==> src/rtl/quad_gen.sv <==
// Quadrature A/B waveform generator: emits N Gray-code detent cycles per accepted step command.
// Optional position tracking is built only when QGEN_POS_TRACK_EN is defined; otherwise pos is tied to 0.
module quad_gen #(
    parameter int PHASE_CYCLES = 16000,
    parameter int CW           = 5,
    parameter int LIMIT        = 19,
    parameter int WIDTH        = 6
) (
    input  logic             clk,
    input  logic             reset,
    input  logic             cmd_valid,
    output logic             cmd_ready,
    input  logic             cmd_dir,
    input  logic [CW-1:0]    cmd_count,
    input  logic             abort,
    output logic             a,
    output logic             b,
    output logic             busy,
    output logic             done,
    output logic [WIDTH-1:0] pos,
    output logic [2:0]       dbg_state
);

    localparam int PW = (PHASE_CYCLES > 1) ? $clog2(PHASE_CYCLES) : 1;
    localparam logic [PW-1:0] PHASE_LAST = PW'(PHASE_CYCLES - 1);

    typedef enum logic [2:0] {
        S_IDLE = 3'd0,
        S_P1   = 3'd1,
        S_P2   = 3'd2,
        S_P3   = 3'd3,
        S_P4   = 3'd4
    } state_t;

    state_t          state_q, state_d;
    logic [PW-1:0]   phase_q, phase_d;
    logic [CW-1:0]   rem_q, rem_d;
    logic            dir_q, dir_d;
    logic            abort_q, abort_d;
    logic            done_q, done_d;
    logic            busy_q, busy_d;
    logic [1:0]      ab_q, ab_d;
    logic            phase_end;
    logic            accept;

    // Handshake: a command transfers on a clk edge where cmd_valid && cmd_ready;
    // cmd_ready is high only in IDLE, and cmd_valid while not ready is dropped, never queued.
    assign cmd_ready = (state_q == S_IDLE);
    assign accept    = cmd_valid && cmd_ready;
    assign phase_end = (phase_q == PHASE_LAST);

    always_comb begin
        state_d = state_q;
        rem_d   = rem_q;
        dir_d   = dir_q;
        abort_d = abort_q;
        done_d  = 1'b0;
        phase_d = phase_q;

        case (state_q)
            S_IDLE: begin
                if (accept) begin
                    if (cmd_count == '0) begin
                        done_d = 1'b1;
                    end else begin
                        state_d = S_P1;
                        rem_d   = cmd_count;
                        dir_d   = cmd_dir;
                    end
                end
            end
            S_P1: if (phase_end) state_d = S_P2;
            S_P2: if (phase_end) state_d = S_P3;
            S_P3: if (phase_end) state_d = S_P4;
            S_P4: begin
                if (phase_end) begin
                    if ((rem_q > CW'(1)) && !abort_q) begin
                        rem_d   = rem_q - 1'b1;
                        state_d = S_P1;
                    end else begin
                        rem_d   = '0;
                        state_d = S_IDLE;
                        done_d  = 1'b1;
                    end
                end
            end
            default: state_d = S_IDLE;
        endcase

        // Abort is sticky while busy and only honoured at the end of P4.
        if ((state_q != S_IDLE) && abort) abort_d = 1'b1;
        if (state_d == S_IDLE) abort_d = 1'b0;

        if (state_d != state_q) begin
            phase_d = '0;
        end else if (state_q != S_IDLE) begin
            phase_d = phase_q + 1'b1;
        end
    end

    // Registered outputs are computed from the next state so they line up with state_q.
    always_comb begin
        ab_d   = 2'b11;
        busy_d = (state_d != S_IDLE);
        case (state_d)
            S_P1:    ab_d = dir_d ? 2'b01 : 2'b10;
            S_P2:    ab_d = 2'b00;
            S_P3:    ab_d = dir_d ? 2'b10 : 2'b01;
            default: ab_d = 2'b11;
        endcase
    end

    always_ff @(posedge clk or posedge reset) begin
        if (reset) begin
            state_q <= S_IDLE;
            phase_q <= '0;
            rem_q   <= '0;
            dir_q   <= 1'b0;
            abort_q <= 1'b0;
            done_q  <= 1'b0;
            busy_q  <= 1'b0;
            ab_q    <= 2'b11;
        end else begin
            state_q <= state_d;
            phase_q <= phase_d;
            rem_q   <= rem_d;
            dir_q   <= dir_d;
            abort_q <= abort_d;
            done_q  <= done_d;
            busy_q  <= busy_d;
            ab_q    <= ab_d;
        end
    end

    assign a         = ab_q[1];
    assign b         = ab_q[0];
    assign busy      = busy_q;
    assign done      = done_q;
    assign dbg_state = state_q;

`ifdef QGEN_POS_TRACK_EN
    logic [WIDTH-1:0] pos_q, pos_d;

    // Mirrors the decoder: the count moves once per detent, at the end of P1.
    always_comb begin
        pos_d = pos_q;
        if ((state_q == S_P1) && phase_end) begin
            if (dir_q) begin
                if (pos_q < WIDTH'(LIMIT)) pos_d = pos_q + 1'b1;
            end else begin
                if (pos_q > WIDTH'(1)) pos_d = pos_q - 1'b1;
            end
        end
    end

    always_ff @(posedge clk or posedge reset) begin
        if (reset) begin
            pos_q <= WIDTH'(9);
        end else begin
            pos_q <= pos_d;
        end
    end

    assign pos = pos_q;
`else
    assign pos = '0;
`endif

endmodule

==> config.mk <==
export PLATFORM = asap7
export DESIGN_NAME = quad_gen
export DESIGN_NICKNAME = d
export VERILOG_FILES = /design/src/rtl/quad_gen.sv
export SDC_FILE = /design/constraint.sdc
export NUM_CORES = 1
export LEC_CHECK = 0
export BUFFER_PORTS_ARGS = -buffer_cell BUFx2_ASAP7_75t_R
export CAP_MARGIN = 15
export CORE_ASPECT_RATIO = 0.8
export CORE_MARGIN = 2.5
export CORE_UTILIZATION = 45
export CORNER = BC
export CTS_CLUSTER_DIAMETER = 25
export DETAILED_ROUTE_END_ITERATION = 10
export PLACE_DENSITY_LB_ADDON = 0.12
export SLEW_MARGIN = 20
export SYNTH_ARGS = -nofsm -noshare
export SYNTH_HDL_FRONTEND = slang
export SYNTH_SLANG_ARGS = --single-unit
==> constraint.sdc <==
# times in ps, capacitances in fF
create_clock -name clk -period 364 [get_ports clk]
set_input_delay 36.4 -clock clk [delete_from_list [all_inputs] [get_ports clk]]
set_output_delay 36.4 -clock clk [all_outputs]
set_load 10 [all_outputs]
# ---- Word level (Yosys, flattened, before mapping)
# Cells that the tools add are included.
dict set report classes {
  n_lt_le_gt_ge 1
  addsub 2
  reduce_logical 13
  n_eq_ne 12
  mux 28
}
# operator count
set op_table {}
lappend op_table {{14-bit two-way mux} 2}
lappend op_table {{5-bit two-way mux} 4}
lappend op_table {{3-bit two-way mux} 6}
lappend op_table {{3-bit one-hot mux with 5 select lines} 1}
lappend op_table {{14-bit by 1-bit adder with 14-bit output (second input constant)} 1}
lappend op_table {{14-bit == test (second input constant)} 1}
lappend op_table {{3-bit by 2-bit == test with 1-bit output (second input constant)} 4}
lappend op_table {{1-bit two-way mux} 10}
lappend op_table {{5-bit one-hot mux with 2 select lines} 1}
lappend op_table {{3-bit by 1-bit == test with 1-bit output (second input constant)} 2}
lappend op_table {{3-bit zero test} 2}
lappend op_table {{2-bit one-hot mux with 3 select lines} 1}
lappend op_table {{2-bit nonzero test} 3}
lappend op_table {{3-bit nonzero test} 2}
lappend op_table {{5-bit by 1-bit greater-than comparator with 1-bit output (second input constant)} 1}
lappend op_table {{5-bit zero test} 1}
lappend op_table {{5-bit by 1-bit subtractor with 5-bit output (second input constant)} 1}
lappend op_table {{2-bit two-way mux} 2}
lappend op_table {{2-bit != test (second input constant)} 2}
lappend op_table {{4-bit AND reduction} 1}
lappend op_table {{3-bit == test (second input constant)} 1}
lappend op_table {{1-bit logical AND} 3}
lappend op_table {{3-bit != test} 1}
lappend op_table {{2-bit by 1-bit != test with 1-bit output (second input constant)} 1}
lappend op_table {{2 further kinds} 2}
dict set report totals {
  output_inout_bits 14
  register_bits 28
  input_bits 10
  elab_cells 64
}

# ---- Longest topological paths before layout
# Gate-level depths: netlist of run 1.
dict set report depth {
  word_depth 7
  mapped_depth 7
  mapped_depth_nobuf 6
}

# ---- Least setup slack after synthesis of run 1
# OpenSTA, ideal clock, no wires.
dict set report synth_timing {
  kind {register to register}
  start {reg phase_q[0]}
  end {reg phase_q[13]}
  n_path_buf 0
  required_ps 349.5
  synth_period_minus_slack_ps 225.6
  setup_time_ps 14.5
  slack_ps 138.4
  arrival_ps 211.1
  path_stages_with_launch 6
  path_cell_list {DFFASRHQNx1 OR4x2 OR5x1 OR5x1 XOR2x2 AND2x4}
}
dict set report synth_between {
  elab_chain_cells 5
  elab_cells_between_ends 11
  cone_classes {add/sub: 1; eq/ne: 2; mux: 7; reduce/logical: 1}
}
# element line_no
set synth_lines {}
lappend synth_lines {{start, declared} 36} ;# logic [PW-1:0] phase_q, phase_d;
lappend synth_lines {{start signal, assigned} 125} ;# phase_q <= phase_d;
lappend synth_lines {{14-bit == test} 50} ;# assign phase_end = (phase_q == PHASE_LAST);
lappend synth_lines {{3-bit two-way mux (on tied branches)} --}
lappend synth_lines {{3-bit one-hot mux with 5 select lines} 60} ;# case (state_q)
lappend synth_lines {{3-bit != test} 94} ;# if (state_d != state_q) begin
lappend synth_lines {{14-bit two-way mux or 2-bit nonzero test (tied branches)} --}
# Several ways; a longest one is shown, not always the timed one. The select of a mux whose other input is x is not followed.
# A chain may end at the register's enable or synchronous reset.

# ---- Final worst setup path of run 1
dict set report layout_timing {
  start {reg state_q[2] (netlist: dbg_state[2])}
  end {reg phase_q[13]}
}
dict set report layout_between {
  elab_chain_cells 6
  elab_cells_between_ends 17
  cone_classes {eq/ne: 5; mux: 8; reduce/logical: 4}
}
# element line_no
set layout_lines {}
lappend layout_lines {{start, declared} 35} ;# state_t state_q, state_d;
lappend layout_lines {{start signal, assigned} 124} ;# state_q <= state_d;
lappend layout_lines {{3-bit zero test} {48, 60}}
lappend layout_lines {{1-bit logical AND} 49} ;# assign accept = cmd_valid && cmd_ready;
lappend layout_lines {{3-bit two-way mux} 62} ;# if (accept) begin
lappend layout_lines {{3-bit one-hot mux with 5 select lines} 60}
lappend layout_lines {{3-bit != test} 94}
lappend layout_lines {{14-bit two-way mux or 2-bit nonzero test (tied branches)} --}
# Several ways; a longest one is shown, not always the timed one.

==> flow_metrics.tcl, run 1 <==
set metrics [dict create \
    routed_wl_um 442 \
    clock_sinks 28 \
    grt_util_m3 0.05903 \
    cts_root_buf "BUFx2" \
    cpPeakStageDelay_ps 69 \
    finalSetupViolations 0 \
    setup.worst_path.end_class "flip-flop" \
    synthMostInstantiatedCell "DFFASRHQNx1" \
    min_path_type "input pin to flip-flop" \
    grt_pass1_wl_um 710 \
    num_rows 23 \
    cts_tree "done" \
    timing.rr.start "dbg_state[2]" \
    nFillCells 267 \
    grt_use_m2 0.08159 \
    placed_cells 247 \
    grt_most_used_layer "M2" \
    synth_common_cells "28 x DFFASRHQNx1, 19 x INVx1, 15 x AND3x1" \
    netlist_area_um2 24.09 \
    vias 1583 \
    ff2ff_path_depth 5 \
    place_congestion 0.5657 \
    layout_min_cycle_time_ps 252.0 \
    synthArstFlopShare 1.000 \
    first_iter_violations 65 \
    crit_top_cell "OR5x1" \
    start_kind "flip-flop" \
    route.antenna.remaining_nets 0 \
    cts_buffers 3 \
    yosysTopAreaCellShare 0.4407 \
    min_period_over_period 0.6922 \
    synthTopCellsByArea "DFFASRHQNx1 44%, AND3x1 5.4%, OA31x2 4.5%" \
    viasPerCell 6.332 \
    die-width_um 13.18 \
    die-area_um2 152.1 \
    grt_use_total 0.03508 \
    cts.reportedPaths.clkPinSlew_ps 32 \
    path_cells "AND3x1 > OR5x1 > OR5x1 > XOR2x2 > AND2x4" \
    rr_endpoint "phase_q[13]" \
    instances_no_fill 250 \
    m4_usage 0.01820 \
    powerDensity_nw_per_um2 4817 \
    dr_wl_m3_um 197 \
    m4_length_um 46 \
    rsz0062_at_grt "no" \
    diodes 0 \
    tns_ps 0 \
    max-cap-violations 0 \
    ioPinCount 24 \
    worst-path-buf-inv 0 \
    fin_nets 216 \
    min_to "rem_q[4]" \
    ys_ff_latch 28 \
    port_buffers 17 \
    slew_viol_final 0 \
    status "complete, no violations" \
    coreArea_um2 50.30 \
    yosysWarnings 1 \
    synth_top_cell_by_area "DFFASRHQNx1" \
    synthCells 164 \
    syn_to_final_growth_pct 13.38 \
    insertion_delay_ps 38 \
    critical_path.top_delay_family "simple AND/OR/NAND/NOR gates" \
    drive_gt1_frac 0.2451 \
    grt_pass1_vias 1417 \
    postCtsSetupRepairBufs 0 \
    relSlewSlack 0.4488 \
    hold_path_depth 2 \
    clock_skew_ps 3.907 \
    rrSetupSlack_ps 112 \
    cts-hold-fix-buffers 0 \
    tightest_slew_ps 176.4 \
    cp.arrival_ps 280 \
    start_util 0.4788 \
    cts_buffer_depth 2 \
    avgSynthCellArea_um2 0.1469 \
    grt_overflow_total 0 \
    cts-resized-gates 0 \
    m2Wirelength_um 174 \
    h-tree-depth 1 \
    fmax_ghz 3.969 \
    synth-seq-area-share 0.4407 \
    min_from "cmd_count[4]" \
    synth-main-ff-cell "DFFASRHQNx1" \
    power.leakage_uw 0.01354 \
    grt_max_degree 29 \
    path_max_fanout 11 \
    ys_types 34 \
    hold_viol 0 \
    cpMaxStageDelayCell "DFFASRHQNx1" \
    worst_ir_drop_vdd_mv 2.042 \
    route.detailed.drc 0 \
    die-height_um 11.54 \
    first_pass_iters 3 \
    wl_per_cell_um 1.768 \
    hpwl_um 346.3 \
    critPathRequiredTime_ps 392 \
    setup.worst_path.class "flip-flop to flip-flop" \
]
-- cells by family (layout without fill, tap and decap cells) --
logic type,after synthesis,after routing,synth area share
and+or+nand+nor,64,64,0.2567
AOI/OAI and AO/OA,34,34,0.1895
buffers and inverters,31,39,0.07506
other,2,34,0.003632
xor gates and xnor gates,5,5,0.03450
DFF,28,28,0.4407
-- final cells by class --
type,instances,area [um^2],share of cell area
timing repair buffer,17,1.239,0.04538
sequential,28,10.61,0.3887
clock buffer,3,0.2187,0.008009
tie,34,1.487,0.05446
inverter,19,0.8311,0.03043
multi-input combinational,103,11.58,0.4239
tap,46,1.341,0.04912
-- report_power, final --
| group | switching (uW) | internal [uW] | total (uW) |
|---|---|---|---|
| logic | 11.3 | 2.23 | 13.5 |
| clock network | 32.5 | 11.4 | 43.8 |
| registers | 0.0000000000000169 | 74.2 | 74.2 |
| total | 43.8 | 87.8 | 132 |
-- cells in the final DEF, fill, tap and decap left out, types with 2 or more instances in the layout --
cell type	instances
AND2x2	6
OR2x4	2
AO32x1	6
NAND3x1	2
BUFx2	20
NOR2x1	5
TIELOx1	6
DFFASRHQNx1	28
OAI21x1	6
OR5x1	4
OA21x2	3
OR2x2	5
XNOR2x1	2
OR3x1	6
AO31x2	2
AO21x1	6
AND4x1	3
TIEHIx1	28
AND3x1	15
INVx1	19
OA31x2	5
AO22x1	3
XOR2x2	3
NAND2x1	11
-- layer usage --
| metal | vias to the layer above | part of all wire |
|---|---|---|
| M7 | - | 0 |
| M6 | 0 | 0 |
| M5 | 0 | 0.054 |
| M4 | 17 | 0.10 |
| M3 | 94 | 0.45 |
| M2 | 865 | 0.39 |
| M1 | 607 | - |
-- sequential cells by signal (all words and copies together), names as in the netlist --
signal     flops
ab_q           2
abort_q        1
busy           1
dbg_state      3
dir_q          1
done           1
phase_q       14
rem_q          5
-- stage by stage --
step	hold slack, ps	setup WS (ps)	util	total power [uW]	area (um^2)
4_1_cts	8.943	112.3	0.5429	133.1	27.31
3_5_place_dp	48.91	115.3	0.5386	89.97	27.09
2_1_floorplan	40.94	138.4	-	88.42	25.49
6_report	10.74	112.0	0.5429	131.5	27.31
3_3_place_gp	48.34	119.8	0.5386	89.86	27.09
5_1_grt	7.155	105.1	0.5429	136.6	27.31
-- worst max path at each step --
stage / start / endpoint / slack, ps / cells after the start
final: dbg_state[2] / phase_q[13] / 112 / 5
after global routing: dbg_state[2] / phase_q[13] / 105 / 5
after CTS: dbg_state[2] / phase_q[13] / 112 / 5
after detailed placement: dbg_state[2] / phase_q[13] / 115 / 5
after global placement: dbg_state[2] / phase_q[13] / 120 / 5
after floorplan: phase_q[0] / phase_q[13] / 138 / 5
Power figures use the tool's default switching activity.
==> run 2, diff against run 1 <==
Clock period 364 ps to 240 ps, I/O delays scaled along.
==> flow_metrics.tcl, run 2 (same netlist as run 1, synthesis figures left out) <==
set metrics [dict create \
    status "complete, no violations" \
    path_cells "OR4x2 > OR5x1 > OR5x1 > XOR2x2 > AND2x4" \
    path_max_fanout 7 \
    cts.reportedPaths.clkPinSlew_ps 33 \
    hpwl_um 355.8 \
    max-cap-violations 0 \
    die-width_um 13.18 \
    first_iter_violations 31 \
    cpMaxStageDelayCell "DFFASRHQNx1" \
    drive_gt1_frac 0.2701 \
    cts_buffer_depth 2 \
    layout_common_cells "28 x DFFASRHQNx1, 28 x TIEHIx1, 21 x BUFx2" \
    start_kind "flip-flop" \
    route.detailed.drc 0 \
    critPathRequiredTime_ps 269 \
    num_rows 23 \
    h-tree-depth 1 \
    routed_wl_um 452 \
    relSlewSlack 0.7954 \
    first_pass_iters 3 \
    cp.arrival_ps 254 \
    largest_reg_flops 14 \
    start_util 0.4788 \
    grt_overflow_total 0 \
    rsz0062_at_grt "no" \
    fmax_ghz 4.452 \
    cts_buffers 3 \
    power.leakage_uw 0.01433 \
    grt_pass1_wl_um 714 \
    powerDensity_nw_per_um2 7912 \
    grt_pass1_vias 1466 \
    coreArea_um2 50.30 \
    place_congestion 0.5713 \
    cts_tree "done" \
    design_power_total_uw 221.5 \
    clock_skew_ps 3.529 \
    vias 1623 \
    cts-hold-fix-buffers 1 \
    final_cell_area_um2 27.99 \
    viasPerCell 6.315 \
    diodes 0 \
    top_register "phase_q" \
    layout_min_cycle_time_ps 224.6 \
    worst_ir_drop_vdd_mv 2.905 \
    cpPeakStageDelay_ps 53 \
    route.antenna.remaining_nets 0 \
    ioPinCount 24 \
    clock_sinks 28 \
    setup.worst_path.class "flip-flop to flip-flop" \
    min_period_over_period 0.9358 \
    ff2ff_path_depth 5 \
    hold_viol 0 \
    grt_use_total 0.03473 \
    slew_viol_final 0 \
    grt_max_degree 29 \
    insertion_delay_ps 38 \
    die-height_um 11.54 \
    crit_top_cell "OR5x1" \
    wl_per_cell_um 1.759 \
    die-area_um2 152.1 \
    finalSetupViolations 0 \
    setup.worst_path.end_class "flip-flop" \
    tightest_slew_ps 65.47 \
    syn_to_final_growth_pct 16.22 \
    cts-resized-gates 0 \
    postCtsSetupRepairBufs 0 \
    placed_area_um2 27.53 \
    min_path_type "input pin to async pin" \
    fin_nets 222 \
    cts_root_buf "BUFx2" \
    tns_ps 0 \
    port_buffers 17 \
]
## run 2: metrics by stage
stage	hold WS [ps]	instances	util	worst slack (ps)
2_1_floorplan	28.54	196	-	14.35
4_1_cts	3.373	257	0.5565	15.80
3_3_place_gp	41.98	252	0.5472	19.98
3_5_place_dp	42.37	252	0.5472	17.97
6_report	2.223	257	0.5565	15.41
5_1_grt	2.681	257	0.5565	9.015
## run 2: final cells by class
type                       count  area [um^2]
inverter                      19       0.8311
timing repair buffer          23        1.750
fill                         275        22.31
clock buffer                   4       0.3937
multi-input combinational    103        11.58
tap                           46        1.341
sequential                    28        10.61
tie                           34        1.487
## run 2: per-layer routing
metal,part of all wire,track usage,routed length (um)
M7,0,0,0
M6,0,0,0
M5,0.046,0.01187,21
M4,0.10,0.01641,45
M3,0.46,0.06297,206
M2,0.40,0.07855,179
## run 2: path summary, 6_finish.rpt
check / start / to / slack [ps]
max: phase_q[1] / phase_q[13] / 15
min: reset / dbg_state[1] / 2
max reg2reg: phase_q[1] / phase_q[13] / 15
min reg2reg: dir_q / dir_q / 49
max in group asynchronous: reset / ab_q[1] / 201
min in group clk: cmd_count[3] / rem_q[3] / 9
## run 2: critical path, delay by kind of cell, from the launching register on
family,cells,cell delay [ps]
flops,1,53
xor+xnor,1,27
simple gates,4,134
## run 2: report_power, final
part           total [uW]  internal, uW       switching, uW
clock                87.8          36.0                51.7
sequential            112           112  0.0000000000000264
combinational        21.4          4.08                17.3
==> run 3, diff against run 2 <==
Settings changed: HOLD_SLACK_MARGIN set to 10.0.
Clock period 240 ps to 220 ps, I/O delays scaled along.
==> flow_metrics.tcl, run 3 (same netlist as run 1, synthesis figures left out) <==
set metrics [dict create \
    status "complete, no violations" \
    fmax_ghz 4.629 \
    first_iter_violations 50 \
    place_congestion 0.5854 \
    route.detailed.drc 0 \
    critPathRequiredTime_ps 249 \
    rrSetupSlack_ps 4 \
    max-cap-violations 0 \
    syn_to_final_growth_pct 21.25 \
    worst_ir_drop_vdd_mv 3.755 \
    drive_gt1_frac 0.3186 \
    largest_reg_flops 14 \
    hold_viol 0 \
    coreArea_um2 50.30 \
    power.leakage_uw 0.01578 \
    insertion_delay_ps 39 \
    setup.worst_path.class "flip-flop to flip-flop" \
    instances_no_fill 272 \
    routed_wl_um 475 \
    postLayoutCoreUtil 0.5806 \
    cts_tree "done" \
    tightest_slew_ps 99.54 \
    vias 1685 \
    start_util 0.4788 \
    p_switching_uw 77.02 \
    setup.worst_path.end_class "flip-flop" \
    hold_slack_ps 11.12 \
    nFillCells 276 \
    cts_buffers 3 \
    finalSetupViolations 0 \
    cp.arrival_ps 245 \
    placed_cells 260 \
    port_buffers 17 \
    tns_ps 0 \
    h-tree-depth 1 \
    clock_skew_ps 3.380 \
    postCtsSetupRepairBufs 0 \
    startpoint "phase_q[2]" \
    cts.reportedPaths.clkPinSlew_ps 34 \
    grt_pass1_wl_um 758 \
    powerDensity_nw_per_um2 8404 \
    hpwl_um 375.6 \
    die-area_um2 152.1 \
    grt_max_degree 16 \
    die-height_um 11.54 \
    clkPwrFrac 0.394 \
    rsz0062_at_grt "no" \
    rr_endpoint "phase_q[13]" \
    fin_nets 237 \
    grt_use_total 0.03685 \
    cts-hold-fix-buffers 8 \
    diodes 0 \
    num_rows 23 \
    layout_min_cycle_time_ps 216.0 \
    grt_overflow_total 0 \
    layout_common_cells "28 x DFFASRHQNx1, 28 x TIEHIx1, 28 x BUFx2" \
    ioPinCount 24 \
    die-width_um 13.18 \
    min_path_type "input pin to async pin" \
    p_int_uw 168.4 \
    clock_sinks 28 \
    grt_pass1_vias 1542 \
    p_comb_frac 0.107 \
    cts-resized-gates 0 \
    top_register "phase_q" \
    timing.rr.start "phase_q[2]" \
    viasPerCell 6.195 \
    slew_viol_final 0 \
    switching_share 0.3138 \
    start_kind "flip-flop" \
    route.antenna.remaining_nets 0 \
    cts_root_buf "BUFx2" \
    ff2ff_path_depth 5 \
    pwr-share-seq 0.499 \
    path_max_fanout 5 \
    relSlewSlack 0.6890 \
    min_period_over_period 0.9818 \
    wl_per_cell_um 1.746 \
    first_pass_iters 4 \
    cts_buffer_depth 2 \
]
==> run 3: cell count changes in the layout (fill, tap and decap cells not counted), sizes merged <==
cell / change
BUF: +15
==> run 3: final cells by class <==
cell class	instances	area [um^2]	share of cell area
inverters	19	0.8311	0.02846
multi-input cells	103	11.58	0.3964
flip-flops and latches	28	10.61	0.3635
clock buffers	4	0.3937	0.01348
tie cells	34	1.487	0.05092
well taps	46	1.341	0.04593
repair buffers	38	2.960	0.1013
==> run 3: worst max-delay path by stage <==
stage / endpoint / slack (ps) / cells after the start
floorplan: phase_q[13] / 0.4 / 5
global placement: phase_q[13] / 10 / 5
detailed placement: phase_q[13] / 7 / 5
CTS: phase_q[13] / 5 / 5
global route: phase_q[13] / 1 / 5
finish: phase_q[13] / 4 / 5
==> run 3: power by group through the flow <==
stage	logic, uW	clock network [uW]	registers [uW]
detailed placement	22.6	0	127
floorplan	19.6	0	127
CTS	25.7	98.4	123
global route	27.5	102	123
global placement	22.4	0	127
finish	26.2	96.7	123
==> run 3: per-stage QoR <==
stage          area (um^2)  total power [uW]  setup WS [ps]
2_1_floorplan        25.49             146.3         0.4377
3_3_place_gp         28.23             149.0          10.20
3_5_place_dp         28.23             149.2          7.386
4_1_cts              29.20             246.7          4.537
5_1_grt              29.20             252.2          1.089
6_report             29.20             245.4          3.993
==> run 3: critical path, stage by stage (launching register included) <==
cell and delay, ps:
DFFASRHQNx1 48, OR4x2 39, OR5x1 44, OR5x1 36, XOR2x2 27, AND2x4 13
==> run 3: per-layer routing <==
layer  share of wire  wire length, um  GRT usage  vias up
M7                 0                0          0        -
M2              0.40              190    0.08550      910
M3              0.45              214    0.06592      109
M5             0.053               25    0.01372        0
M1                 -                -          -      651
M6                 0                0          0        0
M4             0.093               44    0.01512       15
